`src/rtl/sdram_pro_read_pkg.sv`:
```
// rtl/sdram_pro_read_pkg.sv - SDRAM read worker command and state encodings
package sdram_pro_read_pkg;

    // SDRAM command encodings as {cs_n, ras_n, cas_n, we_n}
    localparam logic [3:0] CMD_NOP        = 4'b0111;
    localparam logic [3:0] CMD_ACTIVE     = 4'b0011;
    localparam logic [3:0] CMD_READ       = 4'b0101;
    localparam logic [3:0] CMD_BURST_STOP = 4'b0110;
    localparam logic [3:0] CMD_PRECHARGE  = 4'b0010;

    // A10 high on PRECHARGE closes every bank
    localparam logic [12:0] ADDR_PRE_ALL  = 13'h0400;

    typedef enum logic [2:0] {
        ST_IDLE,
        ST_ACT,
        ST_TRCD,
        ST_RD,
        ST_DATA,
        ST_PRE,
        ST_TRP,
        ST_END
    } rd_state_e;

endpackage

```
`src/rtl/sdram_pro_read.sv`:
```
// rtl/sdram_pro_read.sv - SDRAM read worker: ACTIVE/READ/BURST_STOP/PRECHARGE with data capture
module sdram_pro_read
    import sdram_pro_read_pkg::*;
#(
    parameter int TRCD_CLK = 2,
    parameter int CAS_LAT  = 3,
    parameter int TRP_CLK  = 2
) (
    input  logic        sys_clk,
    input  logic        sys_rst_n,
    input  logic        init_end,
    input  logic        rd_trig,
    input  logic [23:0] rd_start_addr,
    input  logic [9:0]  rd_burst_len,
    input  logic        rd_en,
    input  logic [15:0] rd_sdram_data,
    output logic        rd_req,
    output logic        rd_busy,
    output logic        rd_end,
    output logic [3:0]  rd_cmd,
    output logic [1:0]  rd_bank,
    output logic [12:0] rd_addr,
    output logic [15:0] rd_data_out,
    output logic        rd_data_valid
);

    localparam logic [2:0] TRCD_LAST = 3'(TRCD_CLK - 1);
    localparam logic [2:0] TRP_LAST  = 3'(TRP_CLK - 1);
    localparam logic [9:0] CAS_W     = 10'(CAS_LAT);

    rd_state_e   state_q, state_d;
    logic [2:0]  cnt_q, cnt_d;
    logic [9:0]  dcnt_q, dcnt_d;
    logic [23:0] saddr_q, saddr_d;
    logic [9:0]  len_q, len_d;
    logic        en_q;
    logic        req_q, req_d;
    logic        busy_q, busy_d;
    logic        end_q, end_d;
    logic [3:0]  cmd_q, cmd_d;
    logic [1:0]  bank_q, bank_d;
    logic [12:0] addr_q, addr_d;
    logic [15:0] data_q, data_d;
    logic        valid_q, valid_d;
    logic        en_rise;
    logic [9:0]  data_last;
    logic [9:0]  stop_at;

    // dcnt counts cycles since READ; the last sampled word sits at CAS_LAT+L-1
    assign en_rise   = rd_en && !en_q;
    assign data_last = CAS_W + len_q - 10'd1;
    assign stop_at   = len_q - 10'd1;

    // Next-state and registered-output computation; commands are chosen for the state being entered
    always_comb begin
        state_d = state_q;
        cnt_d   = cnt_q;
        dcnt_d  = dcnt_q;
        saddr_d = saddr_q;
        len_d   = len_q;
        req_d   = req_q;
        busy_d  = busy_q;
        end_d   = 1'b0;
        cmd_d   = CMD_NOP;
        bank_d  = bank_q;
        addr_d  = addr_q;
        data_d  = data_q;
        valid_d = 1'b0;
        case (state_q)
            ST_IDLE: begin
                if (en_rise) begin
                    state_d = ST_ACT;
                    cmd_d   = CMD_ACTIVE;
                    bank_d  = saddr_q[23:22];
                    addr_d  = saddr_q[21:9];
                    req_d   = 1'b0;
                    busy_d  = 1'b1;
                end else if (rd_trig && init_end && !busy_q) begin
                    saddr_d = rd_start_addr;
                    len_d   = (rd_burst_len == 10'd0) ? 10'd1 : rd_burst_len;
                    req_d   = 1'b1;
                    busy_d  = 1'b1;
                end
            end
            ST_ACT: begin
                state_d = ST_TRCD;
                cnt_d   = 3'd0;
            end
            ST_TRCD: begin
                if (cnt_q == TRCD_LAST) begin
                    state_d = ST_RD;
                    cmd_d   = CMD_READ;
                    addr_d  = {4'b0000, saddr_q[8:0]};
                end else begin
                    cnt_d = cnt_q + 3'd1;
                end
            end
            ST_RD: begin
                state_d = ST_DATA;
                dcnt_d  = 10'd1;
                // A single-word burst must be stopped on the very next cycle
                if (len_q == 10'd1) begin
                    cmd_d = CMD_BURST_STOP;
                end
            end
            ST_DATA: begin
                if (dcnt_q == stop_at) begin
                    cmd_d = CMD_BURST_STOP;
                end
                if (dcnt_q >= CAS_W && dcnt_q <= data_last) begin
                    data_d  = rd_sdram_data;
                    valid_d = 1'b1;
                end
                if (dcnt_q == data_last) begin
                    state_d = ST_PRE;
                    cmd_d   = CMD_PRECHARGE;
                    addr_d  = ADDR_PRE_ALL;
                end else begin
                    dcnt_d = dcnt_q + 10'd1;
                end
            end
            ST_PRE: begin
                state_d = ST_TRP;
                cnt_d   = 3'd0;
            end
            ST_TRP: begin
                if (cnt_q == TRP_LAST) begin
                    state_d = ST_END;
                    end_d   = 1'b1;
                end else begin
                    cnt_d = cnt_q + 3'd1;
                end
            end
            ST_END: begin
                state_d = ST_IDLE;
                busy_d  = 1'b0;
            end
            default: state_d = ST_IDLE;
        endcase
    end

    // State, counters and all outputs registered; reset abandons any sequence without PRECHARGE
    always_ff @(posedge sys_clk or negedge sys_rst_n) begin
        if (!sys_rst_n) begin
            state_q <= ST_IDLE;
            cnt_q   <= 3'd0;
            dcnt_q  <= 10'd0;
            saddr_q <= 24'd0;
            len_q   <= 10'd1;
            en_q    <= 1'b0;
            req_q   <= 1'b0;
            busy_q  <= 1'b0;
            end_q   <= 1'b0;
            cmd_q   <= CMD_NOP;
            bank_q  <= 2'd0;
            addr_q  <= 13'd0;
            data_q  <= 16'd0;
            valid_q <= 1'b0;
        end else begin
            state_q <= state_d;
            cnt_q   <= cnt_d;
            dcnt_q  <= dcnt_d;
            saddr_q <= saddr_d;
            len_q   <= len_d;
            en_q    <= rd_en;
            req_q   <= req_d;
            busy_q  <= busy_d;
            end_q   <= end_d;
            cmd_q   <= cmd_d;
            bank_q  <= bank_d;
            addr_q  <= addr_d;
            data_q  <= data_d;
            valid_q <= valid_d;
        end
    end

    assign rd_req        = req_q;
    assign rd_busy       = busy_q;
    assign rd_end        = end_q;
    assign rd_cmd        = cmd_q;
    assign rd_bank       = bank_q;
    assign rd_addr       = addr_q;
    assign rd_data_out   = data_q;
    assign rd_data_valid = valid_q;

endmodule

```
`config.mk`:
```
export PLATFORM = asap7
export DESIGN_NAME = sdram_pro_read
export DESIGN_NICKNAME = d
export VERILOG_FILES = /design/src/rtl/sdram_pro_read_pkg.sv /design/src/rtl/sdram_pro_read.sv
export SDC_FILE = /design/constraint.sdc
export NUM_CORES = 1
export LEC_CHECK = 0
export ABC_AREA = 1
export BUFFER_PORTS_ARGS = -buffer_cell BUFx2_ASAP7_75t_R
export CAP_MARGIN = 10
export CORE_MARGIN = 1
export CORE_UTILIZATION = 40
export CORNER = BC
export CTS_CLUSTER_DIAMETER = 30
export CTS_CLUSTER_SIZE = 25
export DETAILED_ROUTE_END_ITERATION = 8
export GPL_TIMING_DRIVEN = 1
export HOLD_SLACK_MARGIN = 8.0
export PLACE_DENSITY = 0.6
export SETUP_SLACK_MARGIN = 50.0
export SYNTH_ARGS = -nofsm -noshare
export SYNTH_HDL_FRONTEND = slang
export SYNTH_SLANG_ARGS = --single-unit
```
`constraint.sdc`:
```
# times in ps, capacitances in fF
create_clock -name sys_clk -period 270 [get_ports sys_clk]
set_input_delay 54 -clock sys_clk [delete_from_list [all_inputs] [get_ports sys_clk]]
set_output_delay 54 -clock sys_clk [all_outputs]
set_load 0.5 [all_outputs]
```
; After elaboration in Yosys (flattened, before gate mapping)
; Index checks and enable logic that the tools add are counted.
[word_totals]
mem_bits_rw = 0
out_inout_bits = 39
latch_bits = 0
memories = 0
inputBits = 55
word_cells = 92
rom_bits = 0
reg_bits = 90
[classes]
shifts = 0
mux = 28
n_reduce_logical = 24
n_bitwise = 1
n_mul = 0
n_div = 0
magnitude_cmp = 2
add_sub_neg = 5
n_eq_ne = 18
[op_table]
columns = op, n
row1 = 13-bit 2-to-1 mux, 3
row2 = 13-bit one-hot mux with 3 select lines, 1
row3 = 3-bit one-hot mux with 8 select lines, 1
row4 = 10-bit equality test, 2
row5 = 10-bit 2-to-1 mux, 2
row6 = 10-bit one-hot mux with 2 select lines, 1
row7 = "10-bit by 1-bit subtractor with 10-bit output, second input constant", 2
row8 = 3-bit 2-to-1 mux, 6
row9 = 4-bit one-hot mux with 4 select lines, 1
row10 = "3-bit equality test, second input constant", 4
row11 = "2-bit inequality test, second input constant", 6
row12 = 2-bit AND reduction, 6
row13 = "10-bit by 1-bit adder with 10-bit output, second input constant", 1
row14 = "2-bit by 10-bit adder with 10-bit output, first input constant", 1
row15 = "10-bit by 1-bit equality test with 1-bit output, second input constant", 1
row16 = "10-bit by 2-bit >= comparator with 1-bit output, second input constant", 1
row17 = 10-bit <= comparator, 1
row18 = 10-bit logical NOT, 1
row19 = 1-bit 2-to-1 mux, 9
row20 = 4-bit AND reduction, 2
row21 = 2-bit nonzero test, 4
row22 = "3-bit by 1-bit equality test with 1-bit output, second input constant", 2
row23 = "3-bit by 2-bit equality test with 1-bit output, second input constant", 2
row24 = 3-bit one-hot mux with 2 select lines, 1
row25 = 12 further kinds, 17

; Longest topological paths before layout
; Gate-level depths: netlist (run 1).
[logic_depth]
depth_word = 6
ltp_mapped = 15
ltp_nobuf = 13

; Worst setup path before layout (run 1)
; No wires, ideal clock.
[synth_path]
path_kind = register -> register
startpoint = register len_q[3]
endpoint = register data_q[6], in the netlist rd_data_out[6]
period_less_slack_ps = 287.6
path_slack_ps = -17.6
arrival_time_ps = 272.7
required_time_ps = 255.1
stages_incl_launch_ff = 14
path_cell_list = DFFASRHQNx1 -> BUFx6f -> NOR2x1 -> NAND3x1 -> XOR2x2 -> XOR2x1 -> NAND2x1 -> INVx1 -> NAND2x1 -> NOR2x1 -> AOI21x1 -> BUFx6f -> OAI21x1 -> NAND2x2
[synth_between]
elab_chain_len = 5
[synth_rtl]
columns = item, line_no
row1 = from (decl), sdram_pro_read.sv:35  ; logic [9:0] len_q, len_d;
row2 = from (signal assigned), sdram_pro_read.sv:164  ; len_q <= len_d;
row3 = 2-bit by 10-bit adder with 10-bit output, sdram_pro_read.sv:51  ; assign data_last = CAS_W + len_q - 10'd1;
row4 = 10-bit by 1-bit subtractor with 10-bit output, sdram_pro_read.sv:51
row5 = 10-bit <= comparator, sdram_pro_read.sv:110  ; if (dcnt_q >= CAS_W && dcnt_q <= data_last) begin
row6 = 1-bit logical AND, sdram_pro_read.sv:110
row7 = 2-bit AND reduction (no source line), -
row8 = to (signal assigned), sdram_pro_read.sv:172  ; data_q <= data_d;
row9 = to (decl), sdram_pro_read.sv:43  ; logic [15:0] data_q, data_d;
; Every way passes these cells.
; A chain may end at the register's enable or synchronous reset.

; Worst setup path after layout (run 1)
[layout_path]
startpoint = register len_q[2]
endpoint = register addr_q[7], in the netlist rd_addr[7]
[layout_between]
elab_chain_len = 5
[layout_rtl]
columns = item, line_no
row1 = 2-bit by 10-bit adder with 10-bit output, sdram_pro_read.sv:51
row2 = 10-bit by 1-bit subtractor with 10-bit output, sdram_pro_read.sv:51
row3 = 10-bit equality test, sdram_pro_read.sv:114  ; if (dcnt_q == data_last) begin
row4 = 2-bit inequality test (no source line), -
row5 = 4-bit AND reduction (no source line), -
row6 = to (signal assigned), sdram_pro_read.sv:171  ; addr_q <= addr_d;
row7 = to (decl), sdram_pro_read.sv:42  ; logic [12:0] addr_q, addr_d;
; Every way passes these cells.

==> results of run 1 <==
[tightest hold or removal path: stages]
cell and delay (ps):
BUFx2 11, NAND2x1 6, NAND2x1 5
[what timing repair did]
| action | 4_1_cts | 5_1_grt |
|---|---|---|
| gates resized for setup | 21 | 10 |
| hold endpoints to repair | 1 | 0 |
| cloned | 5 | 0 |
| setup buffers | 1 | 3 |
| pin swaps | 18 | 21 |
| endpoints found under the setup margin | 43 | 43 |
| hold buffers | 1 | 0 |
[power breakdown]
group / switching (mW) / internal (mW) / total, mW
logic: 1.09 / 0.931 / 2.03
clock network: 0.192 / 0.145 / 0.337
registers: 0.166 / 0.809 / 0.975
total: 1.45 / 1.88 / 3.34
[worst max path at each step]
stage | from | to | slack [ps] | cells after the start
floorplan | len_q[1] | rd_data_out[6] | -13 | 14
global placement | len_q[1] | rd_data_out[1] | 0.6 | 15
detailed placement | len_q[1] | rd_data_out[3] | -2 | 15
CTS | len_q[3] | rd_data_out[6] | -0.06 | 13
global route | len_q[3] | rd_addr[7] | -7 | 14
finish | len_q[2] | rd_addr[7] | 2 | 15
[routing by layer]
metal | wire length, microns | part of all wire | up-vias | global-route usage
M7 | 0 | 0 | - | 0
M6 | 0 | 0 | 0 | 0
M5 | 51 | 0.031 | 0 | 0.0204
M4 | 133 | 0.080 | 57 | 0.0240
M3 | 832 | 0.50 | 265 | 0.160
M2 | 637 | 0.39 | 3160 | 0.177
M1 | - | - | 2288 | -
[layout make-up]
class | count | area share
Clock buffer | 11 | 0.0132
Clock inverter | 5 | 0.00850
Inverter | 98 | 0.0412
Multi-Input combinational cell | 396 | 0.421
Sequential cell | 89 | 0.322
Tap cell | 106 | 0.0295
Tie cell | 90 | 0.0376
Timing Repair Buffer | 153 | 0.127
[placed cells by master, fill, tap and decap left out, types with 3 or more instances in the layout]
master	instances
XNOR2x2	4
XOR2x2	19
NOR3x1	3
TIEHIx1	89
BUFx2	93
INVx1	96
AOI21x1	14
OR5x1	4
DFFASRHQNx1	89
AO32x1	6
OAI22x1	5
NAND2x2	39
OR4x1	3
BUFx3	43
NOR2x2	6
NAND2x1	61
NAND3x1	18
AND2x2	10
AO21x1	48
OAI21x1	59
NOR2x1	67
BUFx4	9
AND3x1	14
OA21x2	6
BUFx6f	15
[stage by stage]
step	hold slack (ps)	cells	total power [mW]
2_1_floorplan	28.2	708	2.57
3_3_place_gp	38.5	922	2.87
5_1_grt	8.98	948	3.47
4_1_cts	10.6	945	3.32
6_report	12.2	948	3.34
3_5_place_dp	38.3	922	2.90
[kinds of logic (layout without fill, tap and decap cells)]
family / after synthesis / after routing / synth area share
adders and majority gates: 1 / 1 / 0.00156
and+or+nand+nor: 232 / 232 / 0.282
xor gates and xnor gates: 24 / 24 / 0.0460
DFF: 89 / 89 / 0.402
other: 2 / 90 / 0.00104
buffers and inverters: 133 / 267 / 0.0905
AOI/OAI and AO/OA: 139 / 139 / 0.177
[registers in the layout, indices dropped and copies added (netlist names)]
| name | flops |
|---|---|
| rd_cmd | 3 |
| saddr_q | 24 |
| rd_end | 1 |
| rd_bank | 2 |
| rd_req | 1 |
| len_q | 10 |
| state_q | 3 |
| rd_addr | 13 |
| rd_data_valid | 1 |
| cnt_q | 3 |
| en_q | 1 |
| dcnt_q | 10 |
| rd_busy | 1 |
| rd_data_out | 16 |
==> flow_summary.rst, run 1 <==
.. list-table::
   :header-rows: 1

   * - Metric
     - Value
   * - Top cell type by total area after synthesis
     - DFFASRHQNx1
   * - Rel. slew slack
     - 0.697
   * - Cell depth of the worst min-delay path
     - 3
   * - Routed vias/inst
     - 6.09
   * - Final standard cell area without fillers
     - 105 sq um
   * - Horiz. Die Dim
     - 16.5 microns
   * - Cells taking the most area after synthesis
     - DFFASRHQNx1, OAI21x1, NAND2x1
   * - Number of DRC violations after detailed-routing iteration 0
     - 75
   * - Worst-case register-to-register setup slack
     - 2 ps
   * - Post-Place Worst Slack
     - -2.26 ps
   * - Instance area at placement
     - 100 sq um
   * - WP buf/inv
     - 4
   * - Initial core utilization
     - 0.407
   * - FF/Latch Area
     - 33.7 sq um
   * - Fraction of the core area covered by cells at the end of the flow
     - 0.507
   * - Final count of hold timing violations
     - 0
   * - Status
     - completed
   * - Worst-path cell chain
     - NOR2x2 > BUFx6f > NAND3x2 > BUFx6f > NOR2x1 > OAI21x1 > NAND2x1 > NAND2x1 > INVx1 > NAND2x2 > OAI21x1 > NAND2x2 > BUFx3 > OAI21x1 > NAND2x1
   * - FF-to-FF End
     - rd_addr[7]
   * - Library cells used by synthesis
     - 34
   * - Slowest library cell on the worst path
     - DFFASRHQNx1
   * - Number of nets in the finished design
     - 892
   * - Synthesis-to-finish area growth
     - 24.6%
   * - Number of failing setup endpoints in the final timing report
     - 0
   * - First-pass detailed-route iteration total
     - 3
   * - TritonCTS clock tree
     - done
   * - TritonCTS sink count
     - 89
   * - Vias in the first global route
     - 5607
   * - HPWL Detailed
     - 1320 microns
   * - Critical-path maximum fanout
     - 5
   * - Capture endpoint of the worst hold path
     - rd_data_out[5]
   * - Diode count
     - 0
   * - Count of mapped cells out of synthesis
     - 620
   * - Average cell area after synthesis
     - 0.135 sq um
   * - Clock insertion delay at the later pin of the skew report
     - 50 ps
   * - Worst setup slack after layout
     - 2.04 ps
   * - Clk slew on worst S/H paths
     - 21 ps
   * - Vias after detailed routing
     - 5770
   * - Number of cells traversed by the worst register-to-register path
     - 15
   * - Tightest Hold Check Type
     - in2reg
   * - IR drop worst, VDD
     - 8.02 mV
   * - DRC violations left
     - 0
   * - Max-cap viol count
     - 0
   * - Floorplan die area
     - 272 sq um
   * - Cell leakage power
     - 57.9 nW
   * - Final ANT Viol Nets
     - 0
   * - Dominant cell by count in the synthesized netlist
     - INVx1
   * - Post-route setup TNS
     - 0 ps
   * - Post-synth top area share
     - 0.402
   * - Congestion Overflow GR
     - 0
   * - Number of storage elements in the synthesis netlist
     - 89
   * - Routability congestion estimate
     - 0.529
   * - Buffers from clock root to sink, at most
     - 2
   * - Fraction of layout cells with a size suffix above 1
     - 0.310
   * - Overall Global Routing Usage
     - 0.0781
   * - Proportion of synthesized chip area in sequential cells
     - 0.402
   * - Data arrival time at the worst-slack endpoint
     - 304 ps
   * - Total of fill cells in the finished design
     - 1070
   * - YS warnings
     - 1
   * - Largest clock skew in the final design
     - 3.69 ps
   * - Share of async-settable or async-resettable flops after synthesis
     - 1.00
   * - Unrepaired setup endpoints after global routing
     - true
   * - Number of H-tree levels
     - 3
   * - Startpoint class of the critical path
     - flop
   * - Post-synth top flop
     - DFFASRHQNx1
   * - Slew Viols, Final
     - 0
   * - Die height
     - 16.5 microns
   * - Core Area
     - 206 sq um
   * - Wire length of the first global-routing pass
     - 2710 microns
   * - CP delay by family, top
     - simple AND/OR/NAND/NOR gates
   * - Number of placement rows
     - 53
   * - Required @ worst endpoint
     - 306 ps
   * - F_max
     - 3730 MHz
   * - Cell area after technology mapping
     - 83.9 sq um
   * - Area used by multi-input combinational logic
     - 44.0 sq um
   * - Routed wire length per instance
     - 1.74 microns
   * - # port buffers
     - 92
   * - I/O pin total
     - 94
   * - Buffer type at the clock tree root
     - BUFx4
   * - Final Cycle Share
     - 0.992
   * - Slew at the pin closest to its max-slew limit
     - 96.9 ps
   * - Setup CP Type
     - reg2reg
   * - Largest net degree at the start of global routing
     - 25
   * - Critical R2R Launch
     - len_q[2]
   * - Final critical path time including I/O delays and setup
     - 268 ps
   * - Leading post-synthesis cells by instance count
     - INVx1, DFFASRHQNx1, NAND2x1
   * - Critical path capture point type
     - flop
   * - Worst min-delay path startpoint
     - rd_sdram_data[5]
   * - Delay contributed by the slowest stage of the critical path
     - 50 ps
   * - Pwr Density
     - 31900 mW/mm^2
   * - Number of clock buffers inserted by TritonCTS
     - 9
   * - Final routed wirelength across all metal layers
     - 1650 microns
Note: power is estimated with default switching activity, not from simulation.
==> run 2: changes to the inputs <==
--- a/config.mk
+++ b/config.mk
@@ -11,7 +11,7 @@
 export CORE_MARGIN = 1
 export CORE_UTILIZATION = 40
 export CORNER = BC
-export CTS_CLUSTER_DIAMETER = 30
+export CTS_CLUSTER_DIAMETER = 40
 export CTS_CLUSTER_SIZE = 25
 export DETAILED_ROUTE_END_ITERATION = 8
 export GPL_TIMING_DRIVEN = 1
==> constraint.sdc (replaced) <==
# times in ps, capacitances in fF
create_clock -name sys_clk -period 270 [get_ports sys_clk]
set_input_delay 40.5 -clock sys_clk [delete_from_list [all_inputs] [get_ports sys_clk]]
set_output_delay 40.5 -clock sys_clk [all_outputs]
set_load 0.5 [all_outputs]
==> run 2 against run 1 <==
Net effect: the run now ends with setup timing unresolved; critical path depth is 1 lower; clock skew is 0.20 ps higher; largest cell class unchanged; sequential cell count stayed put; via count is 4.2% higher; non-clock buffer count is 51 higher; final area is 3.1% higher; clock-buffer cell count is 1 higher; setup slack worse by 4.9 ps; fmax is 1.8% lower; global-route usage is 0.078 points higher; highest routed layer unchanged.
==> flow_summary.rst, run 2 (synthesis gave the netlist of run 1 again) <==
.. list-table::
   :header-rows: 1

   * - Metric
     - Value
   * - Startpoint class of the critical path
     - flop (unchanged)
   * - Sw Ratio
     - 0.433 (was 0.435)
   * - FF-to-FF End
     - rd_addr[3] (was rd_addr[7])
   * - Largest net degree at the start of global routing
     - 45 (was 25)
   * - Max FFs per register
     - 24 (unchanged)
   * - Number of DRC violations after detailed-routing iteration 0
     - 72 (was 75)
   * - Number of placement rows
     - 53 (unchanged)
   * - Number of failing setup endpoints in the final timing report
     - 20 (was 0)
   * - Core Area
     - 206 sq um (unchanged)
   * - Routed wire length per instance
     - 1.68 microns (was 1.74 microns)
   * - Critical R2R Launch
     - len_q[2] (unchanged)
   * - Slew Viols, Final
     - 0 (unchanged)
   * - TritonCTS clock tree
     - done (unchanged)
   * - Final Cycle Share
     - 1.01 (was 0.992)
   * - Unrepaired setup endpoints after global routing
     - true (unchanged)
   * - Floorplan die area
     - 272 sq um (unchanged)
   * - Diode count
     - 0 (unchanged)
   * - Congestion Overflow GR
     - 0 (unchanged)
   * - Instance area at placement
     - 99.7 sq um (was 100 sq um)
   * - P_int
     - 1.88 mW (about the same)
   * - Cell depth of the worst min-delay path
     - 4 (was 3)
   * - Number of non-filler instances in the completed layout
     - 999 (was 948)
   * - First-pass detailed-route iteration total
     - 2 (was 3)
   * - Required @ worst endpoint
     - 306 ps (about the same)
   * - Routability congestion estimate
     - 0.537 (was 0.529)
   * - Horiz. Die Dim
     - 16.5 microns (unchanged)
   * - Data arrival time at the worst-slack endpoint
     - 309 ps (was 304 ps)
   * - Critical-path maximum fanout
     - 5 (unchanged)
   * - Combinational share of power
     - 0.611 (was 0.607)
   * - Buffer type at the clock tree root
     - BUFx4 (unchanged)
   * - Cell leakage power
     - 59.7 nW (was 57.9 nW)
   * - Final count of hold timing violations
     - 0 (unchanged)
   * - Violated checks
     - setup timing
   * - # port buffers
     - 92 (unchanged)
   * - I/O pin total
     - 94 (unchanged)
   * - Clk slew on worst S/H paths
     - 22 ps (was 21 ps)
   * - Most common library cell in the layout ignoring fill and taps
     - BUFx2 (was INVx1)
   * - Net Sw Power
     - 1.43 mW (was 1.45 mW)
   * - Cell Count Post-Placement
     - 918 (was 922)
   * - Final ANT Viol Nets
     - 0 (unchanged)
   * - HPWL Detailed
     - 1300 microns (was 1320 microns)
   * - Critical path capture point type
     - flop (unchanged)
   * - Largest clock skew in the final design
     - 3.89 ps (was 3.69 ps)
   * - Pwr Density
     - 30700 mW/mm^2 (was 31900 mW/mm^2)
   * - Total power
     - 3.31 mW (was 3.34 mW)
   * - Final critical path time including I/O delays and setup
     - 273 ps (was 268 ps)
   * - Number of H-tree levels
     - 3 (unchanged)
   * - Register with the most flip-flops
     - saddr_q (unchanged)
   * - Overall Global Routing Usage
     - 0.0789 (was 0.0781)
   * - Final routed wirelength across all metal layers
     - 1680 microns (was 1650 microns)
   * - DRC violations left
     - 0 (unchanged)
   * - Vias after detailed routing
     - 6013 (was 5770)
   * - Die height
     - 16.5 microns (unchanged)
   * - Capture endpoint of the worst hold path
     - rd_data_out[3] (was rd_data_out[5])
   * - Max-cap viol count
     - 0 (unchanged)
   * - F_max
     - 3670 MHz (was 3730 MHz)
   * - TritonCTS sink count
     - 89 (unchanged)
   * - Fraction of layout cells with a size suffix above 1
     - 0.349 (was 0.310)
   * - Initial core utilization
     - 0.407 (unchanged)
   * - Most frequent cells in the layout
     - BUFx2, INVx1, DFFASRHQNx1, TIEHIx1, NOR2x1 (was INVx1, BUFx2, DFFASRHQNx1, TIEHIx1, NOR2x1)
   * - Fraction of the core area covered by cells at the end of the flow
     - 0.523 (was 0.507)
   * - Wire length of the first global-routing pass
     - 2760 microns (was 2710 microns)
   * - Worst min-delay path startpoint
     - rd_sdram_data[3] (was rd_sdram_data[5])
   * - Clock insertion delay at the later pin of the skew report
     - 50 ps (about the same)
   * - Number of clock buffers inserted by TritonCTS
     - 9 (unchanged)
   * - Worst setup slack after layout
     - -2.85 ps (was 2.04 ps)
   * - Clock power frac
     - 0.095 (was 0.101)
   * - Final standard cell area without fillers
     - 108 sq um (was 105 sq um)
   * - IR drop worst, VDD
     - 6.66 mV (was 8.02 mV)
   * - Setup CP Type
     - reg2reg (unchanged)
   * - Rel. slew slack
     - 0.585 (was 0.697)
   * - Worst-case register-to-register setup slack
     - -3 ps (was 2 ps)
   * - Number of cells traversed by the worst register-to-register path
     - 14 (was 15)
   * - Sequential power share
     - 0.294 (was 0.292)
   * - Fin Hold WS
     - 11.8 ps (was 12.2 ps)
   * - Tightest Hold Check Type
     - in2reg (unchanged)
   * - Slew at the pin closest to its max-slew limit
     - 133 ps (was 96.9 ps)
   * - Status
     - finished, violations left (was completed)
   * - Buffers from clock root to sink, at most
     - 2 (unchanged)
   * - Vias in the first global route
     - 5842 (was 5607)
   * - Synthesis-to-finish area growth
     - 28.5% (was 24.6%)
   * - Routed vias/inst
     - 6.02 (was 6.09)
   * - Number of nets in the finished design
     - 943 (was 892)
## run 2: timing repair
item | CTS | global route
gates cloned | 1 | 4
setup endpoints to repair | 43 | 43
hold endpoints to repair | 58 | 1
setup buffers | 1 | 6
pin swaps | 15 | 13
hold buffers | 52 | 1
gates resized for setup | 16 | 16
## run 2: metal layers
metal,global-route usage,up-vias,wire (microns)
M7,0,-,0
M6,0,0,0
M5,0.0214,0,49
M4,0.0232,59,117
M3,0.161,266,854
M2,0.180,3297,660
M1,-,2391,-
## run 2: worst max-delay path: stages (launching register included)
cell,delay (ps)
DFFASRHQNx1,51
NOR2x2,20
BUFx6f,18
XOR2x2,24
NAND2x1,8
INVx1,8
NOR2x1,13
NAND2x1,15
NOR2x2,13
NAND2x2,13
OAI21x1,15
NAND2x2,22
BUFx6f,18
OAI21x1,8
NAND2x1,10
## run 2: worst max path at each step
stage,start,endpoint,slack [ps],cells past startpoint
after floorplan,len_q[1],rd_data_out[6],-13,14
final,len_q[2],rd_addr[3],-3,14
after global placement,len_q[1],rd_data_out[2],-2,15
after CTS,len_q[1],rd_addr[3],-2,13
after detailed placement,len_q[1],rd_data_out[2],-5,15
after global routing,len_q[6],rd_addr[2],-12,13
## run 2: power groups by stage
stage                     combinational, mW  sequential (mW)  clock (mW)
final                                  2.02            0.973       0.315
after global routing                   2.12            0.987       0.337
after CTS                              1.96            0.977       0.323
after detailed placement               1.89            0.993           0
after global placement                 1.88            0.990           0
after floorplan                        1.63            0.940           0
## run 2: through the flow
step	setup TNS (ps)	setup slack (ps)
floorplan	-145	-12.6
global placement	-7.55	-1.88
detailed placement	-35.8	-5.34
CTS	-39.3	-2.29
global route	-356	-12.1
finish	-26.2	-2.85
## run 2: final cells by class
class	count	area, sq um
inverter	98	4.33
timing repair buffer	204	16.9
clock inverter	4	0.627
tie	90	3.94
tap	106	3.09
multi-input combinational	396	43.9
fill	1121	98.5
clock buffer	12	1.34
sequential	89	33.7
==> run 3: changes to the inputs <==
--- a/config.mk
+++ b/config.mk
@@ -17,7 +17,6 @@
 export GPL_TIMING_DRIVEN = 1
 export HOLD_SLACK_MARGIN = 8.0
 export PLACE_DENSITY = 0.6
-export SETUP_SLACK_MARGIN = 50.0
 export SYNTH_ARGS = -nofsm -noshare
 export SYNTH_HDL_FRONTEND = slang
 export SYNTH_SLANG_ARGS = --single-unit
==> run 3 against run 2 <==
Net effect: the run still ends with setup timing unresolved; final area shrank 0.26%; largest power group unchanged; first-iteration DRC count grew 6.9%; hold slack lost 1.7 ps; non-clock buffer count shrank 4; sequential cell count is the same; clock skew is essentially flat; setup slack gained 0.13 ps; via count shrank 1.2%; core utilization shrank 0.13 points.
==> flow_summary.rst, run 3 (synthesis gave the netlist of run 1 again) <==
.. list-table::
   :header-rows: 1

   * - Metric
     - Value
   * - Status
     - finished, violations left (unchanged)
   * - Violated checks
     - setup timing (unchanged)
   * - Global Route M3 Usage
     - 0.167 (was 0.161)
   * - Core Area
     - 206 sq um (unchanged)
   * - Number of placement rows
     - 53 (unchanged)
   * - Vias after detailed routing
     - 5938 (was 6013)
   * - Routed vias/inst
     - 5.97 (was 6.02)
   * - FF-to-FF End
     - rd_data_out[12] (was rd_addr[3])
   * - Slew at the pin closest to its max-slew limit
     - 140 ps (was 133 ps)
   * - Number of clock buffers inserted by TritonCTS
     - 9 (unchanged)
   * - I/O pin total
     - 94 (unchanged)
   * - Max-cap viol count
     - 0 (unchanged)
   * - DRC violations left
     - 0 (unchanged)
   * - Final ANT Viol Nets
     - 0 (unchanged)
   * - Fin Hold WS
     - 10.1 ps (was 11.8 ps)
   * - Data arrival time at the worst-slack endpoint
     - 308 ps (was 309 ps)
   * - Startpoint class of the critical path
     - flop (unchanged)
   * - M2 usage in global routing
     - 0.174 (was 0.180)
   * - Largest net degree at the start of global routing
     - 45 (unchanged)
   * - Slew Viols, Final
     - 0 (unchanged)
   * - Clk slew on worst S/H paths
     - 22 ps (about the same)
   * - Final count of hold timing violations
     - 0 (unchanged)
   * - Register with the most flip-flops
     - saddr_q (unchanged)
   * - # port buffers
     - 92 (unchanged)
   * - M4 wire length
     - 113 microns (was 117 microns)
   * - Overall Global Routing Usage
     - 0.0793 (was 0.0789)
   * - Rel. slew slack
     - 0.563 (was 0.585)
   * - Required @ worst endpoint
     - 306 ps (about the same)
   * - IR drop worst, VDD
     - 8.53 mV (was 6.66 mV)
   * - Tightest Hold Check Type
     - in2async (was in2reg)
   * - Buffer type at the clock tree root
     - BUFx4 (unchanged)
   * - Congestion Overflow GR
     - 0 (unchanged)
   * - Diode count
     - 0 (unchanged)
   * - Number of cells traversed by the worst register-to-register path
     - 12 (was 14)
   * - Total power
     - 3.33 mW (was 3.31 mW)
   * - Final critical path time including I/O delays and setup
     - 273 ps (about the same)
   * - Routed wire length per instance
     - 1.71 microns (was 1.68 microns)
   * - Number of failing setup endpoints in the final timing report
     - 15 (was 20)
   * - Gr busiest metal
     - M2 (unchanged)
   * - F_max
     - 3670 MHz (about the same)
   * - Worst setup slack after layout
     - -2.72 ps (was -2.85 ps)
   * - Instance area at placement
     - 99.5 sq um (was 99.7 sq um)
   * - Setup CP Type
     - reg2reg (unchanged)
   * - Max FFs per register
     - 24 (unchanged)
   * - Global routing M4 resource utilization
     - 0.0227 (was 0.0232)
   * - Post-route M2 wirelength
     - 646 microns (was 660 microns)
   * - Number of nets in the finished design
     - 939 (was 943)
   * - Initial core utilization
     - 0.407 (unchanged)
   * - Vias in the first global route
     - 5815 (was 5842)
   * - First-pass detailed-route iteration total
     - 4 (was 2)
   * - Number of DRC violations after detailed-routing iteration 0
     - 77 (was 72)
   * - Unrepaired setup endpoints after global routing
     - true (unchanged)
   * - Largest clock skew in the final design
     - 3.90 ps (was 3.89 ps)
   * - Fraction of layout cells with a size suffix above 1
     - 0.346 (was 0.349)
   * - Worst-case register-to-register setup slack
     - -3 ps (about the same)
   * - TritonCTS sink count
     - 89 (unchanged)
   * - TritonCTS clock tree
     - done (unchanged)
   * - Number of H-tree levels
     - 3 (unchanged)
   * - Clock insertion delay at the later pin of the skew report
     - 49 ps (was 50 ps)
   * - Critical-path maximum fanout
     - 8 (was 5)
   * - Critical R2R Launch
     - len_q[3] (was len_q[2])
   * - Final standard cell area without fillers
     - 108 sq um (about the same)
   * - Synthesis-to-finish area growth
     - 28.2% (was 28.5%)
   * - Buffers from clock root to sink, at most
     - 2 (unchanged)
   * - HPWL Detailed
     - 1300 microns (about the same)
   * - Die height
     - 16.5 microns (unchanged)
   * - Pwr Density
     - 30900 mW/mm^2 (was 30700 mW/mm^2)
   * - Horiz. Die Dim
     - 16.5 microns (unchanged)
   * - Critical path capture point type
     - flop (unchanged)
   * - Cell leakage power
     - 59.2 nW (was 59.7 nW)
   * - Routability congestion estimate
     - 0.546 (was 0.537)
   * - Wire length of the first global-routing pass
     - 2750 microns (was 2760 microns)
   * - Floorplan die area
     - 272 sq um (unchanged)
   * - Final routed wirelength across all metal layers
     - 1700 microns (was 1680 microns)
   * - Most common library cell in the layout ignoring fill and taps
     - BUFx2 (unchanged)
   * - Wire length on M3
     - 885 microns (was 854 microns)
   * - Most frequent cells in the layout
     - BUFx2, INVx1, DFFASRHQNx1, TIEHIx1, NOR2x1 (unchanged)
   * - Final Cycle Share
     - 1.01 (about the same)
   * - Post-route setup TNS
     - -18.4 ps (was -26.2 ps)
-- run 3: critical path, stage by stage, from the launching register on --
cell	delay [ps]
DFFASRHQNx1	53
NOR2x2	19
NAND2x2	25
XOR2x2	32
NAND2x1	8
NAND2x1	17
NOR2x2	13
NAND2x2	15
NOR2x1	13
AOI21x1	17
BUFx6f	19
OAI21x1	11
NAND2x2	11
-- run 3: stage by stage --
step	util	instances	worst slack, ps
5_1_grt	0.521	995	-10.3
6_report	0.521	995	-2.72
4_1_cts	0.514	990	0.154
3_3_place_gp	0.482	919	1.26
3_5_place_dp	0.482	919	-1.98
2_1_floorplan	-	708	-12.6
-- run 3: metal layers --
metal | vias to the layer above | part of all wire
M1 | 2382 | -
M2 | 3263 | 0.38
M3 | 227 | 0.52
M4 | 66 | 0.066
M5 | 0 | 0.033
M6 | 0 | 0
M7 | - | 0
-- run 3: what timing repair did --
action | 4_1_cts | 5_1_grt
resized for setup | 9 | 21
hold buffers | 51 | 2
pin swaps | 14 | 25
setup buffers | 3 | 2
setup endpoints to repair | 34 | 41
gates cloned | 1 | 1
hold endpoints to repair | 50 | 2
-- run 3: final cells by class --
type	instances	area [sq um]
Clock inverter	4	0.598
Tap cell	106	3.09
Fill cell	1112	98.8
Inverter	98	4.34
Timing Repair Buffer	200	16.4
Multi-Input combinational cell	396	44.0
Tie cell	90	3.94
Sequential cell	89	33.7
Clock buffer	12	1.46
-- run 3: power by group --
| part | switching [mW] | internal [mW] | total, mW |
|---|---|---|---|
| combinational | 1.09 | 0.930 | 2.02 |
| sequential | 0.166 | 0.809 | 0.975 |
| clock | 0.185 | 0.146 | 0.331 |
| total | 1.44 | 1.89 | 3.33 |
-- run 3: worst max-delay path by stage --
stage | from | end | cells past startpoint
6_report | len_q[3] | rd_data_out[12] | 12
5_1_grt | len_q[3] | rd_addr[10] | 13
4_1_cts | len_q[3] | rd_data_out[6] | 14
3_5_place_dp | len_q[3] | dcnt_q[5] | 13
3_3_place_gp | len_q[3] | dcnt_q[7] | 13
2_1_floorplan | len_q[1] | rd_data_out[6] | 14
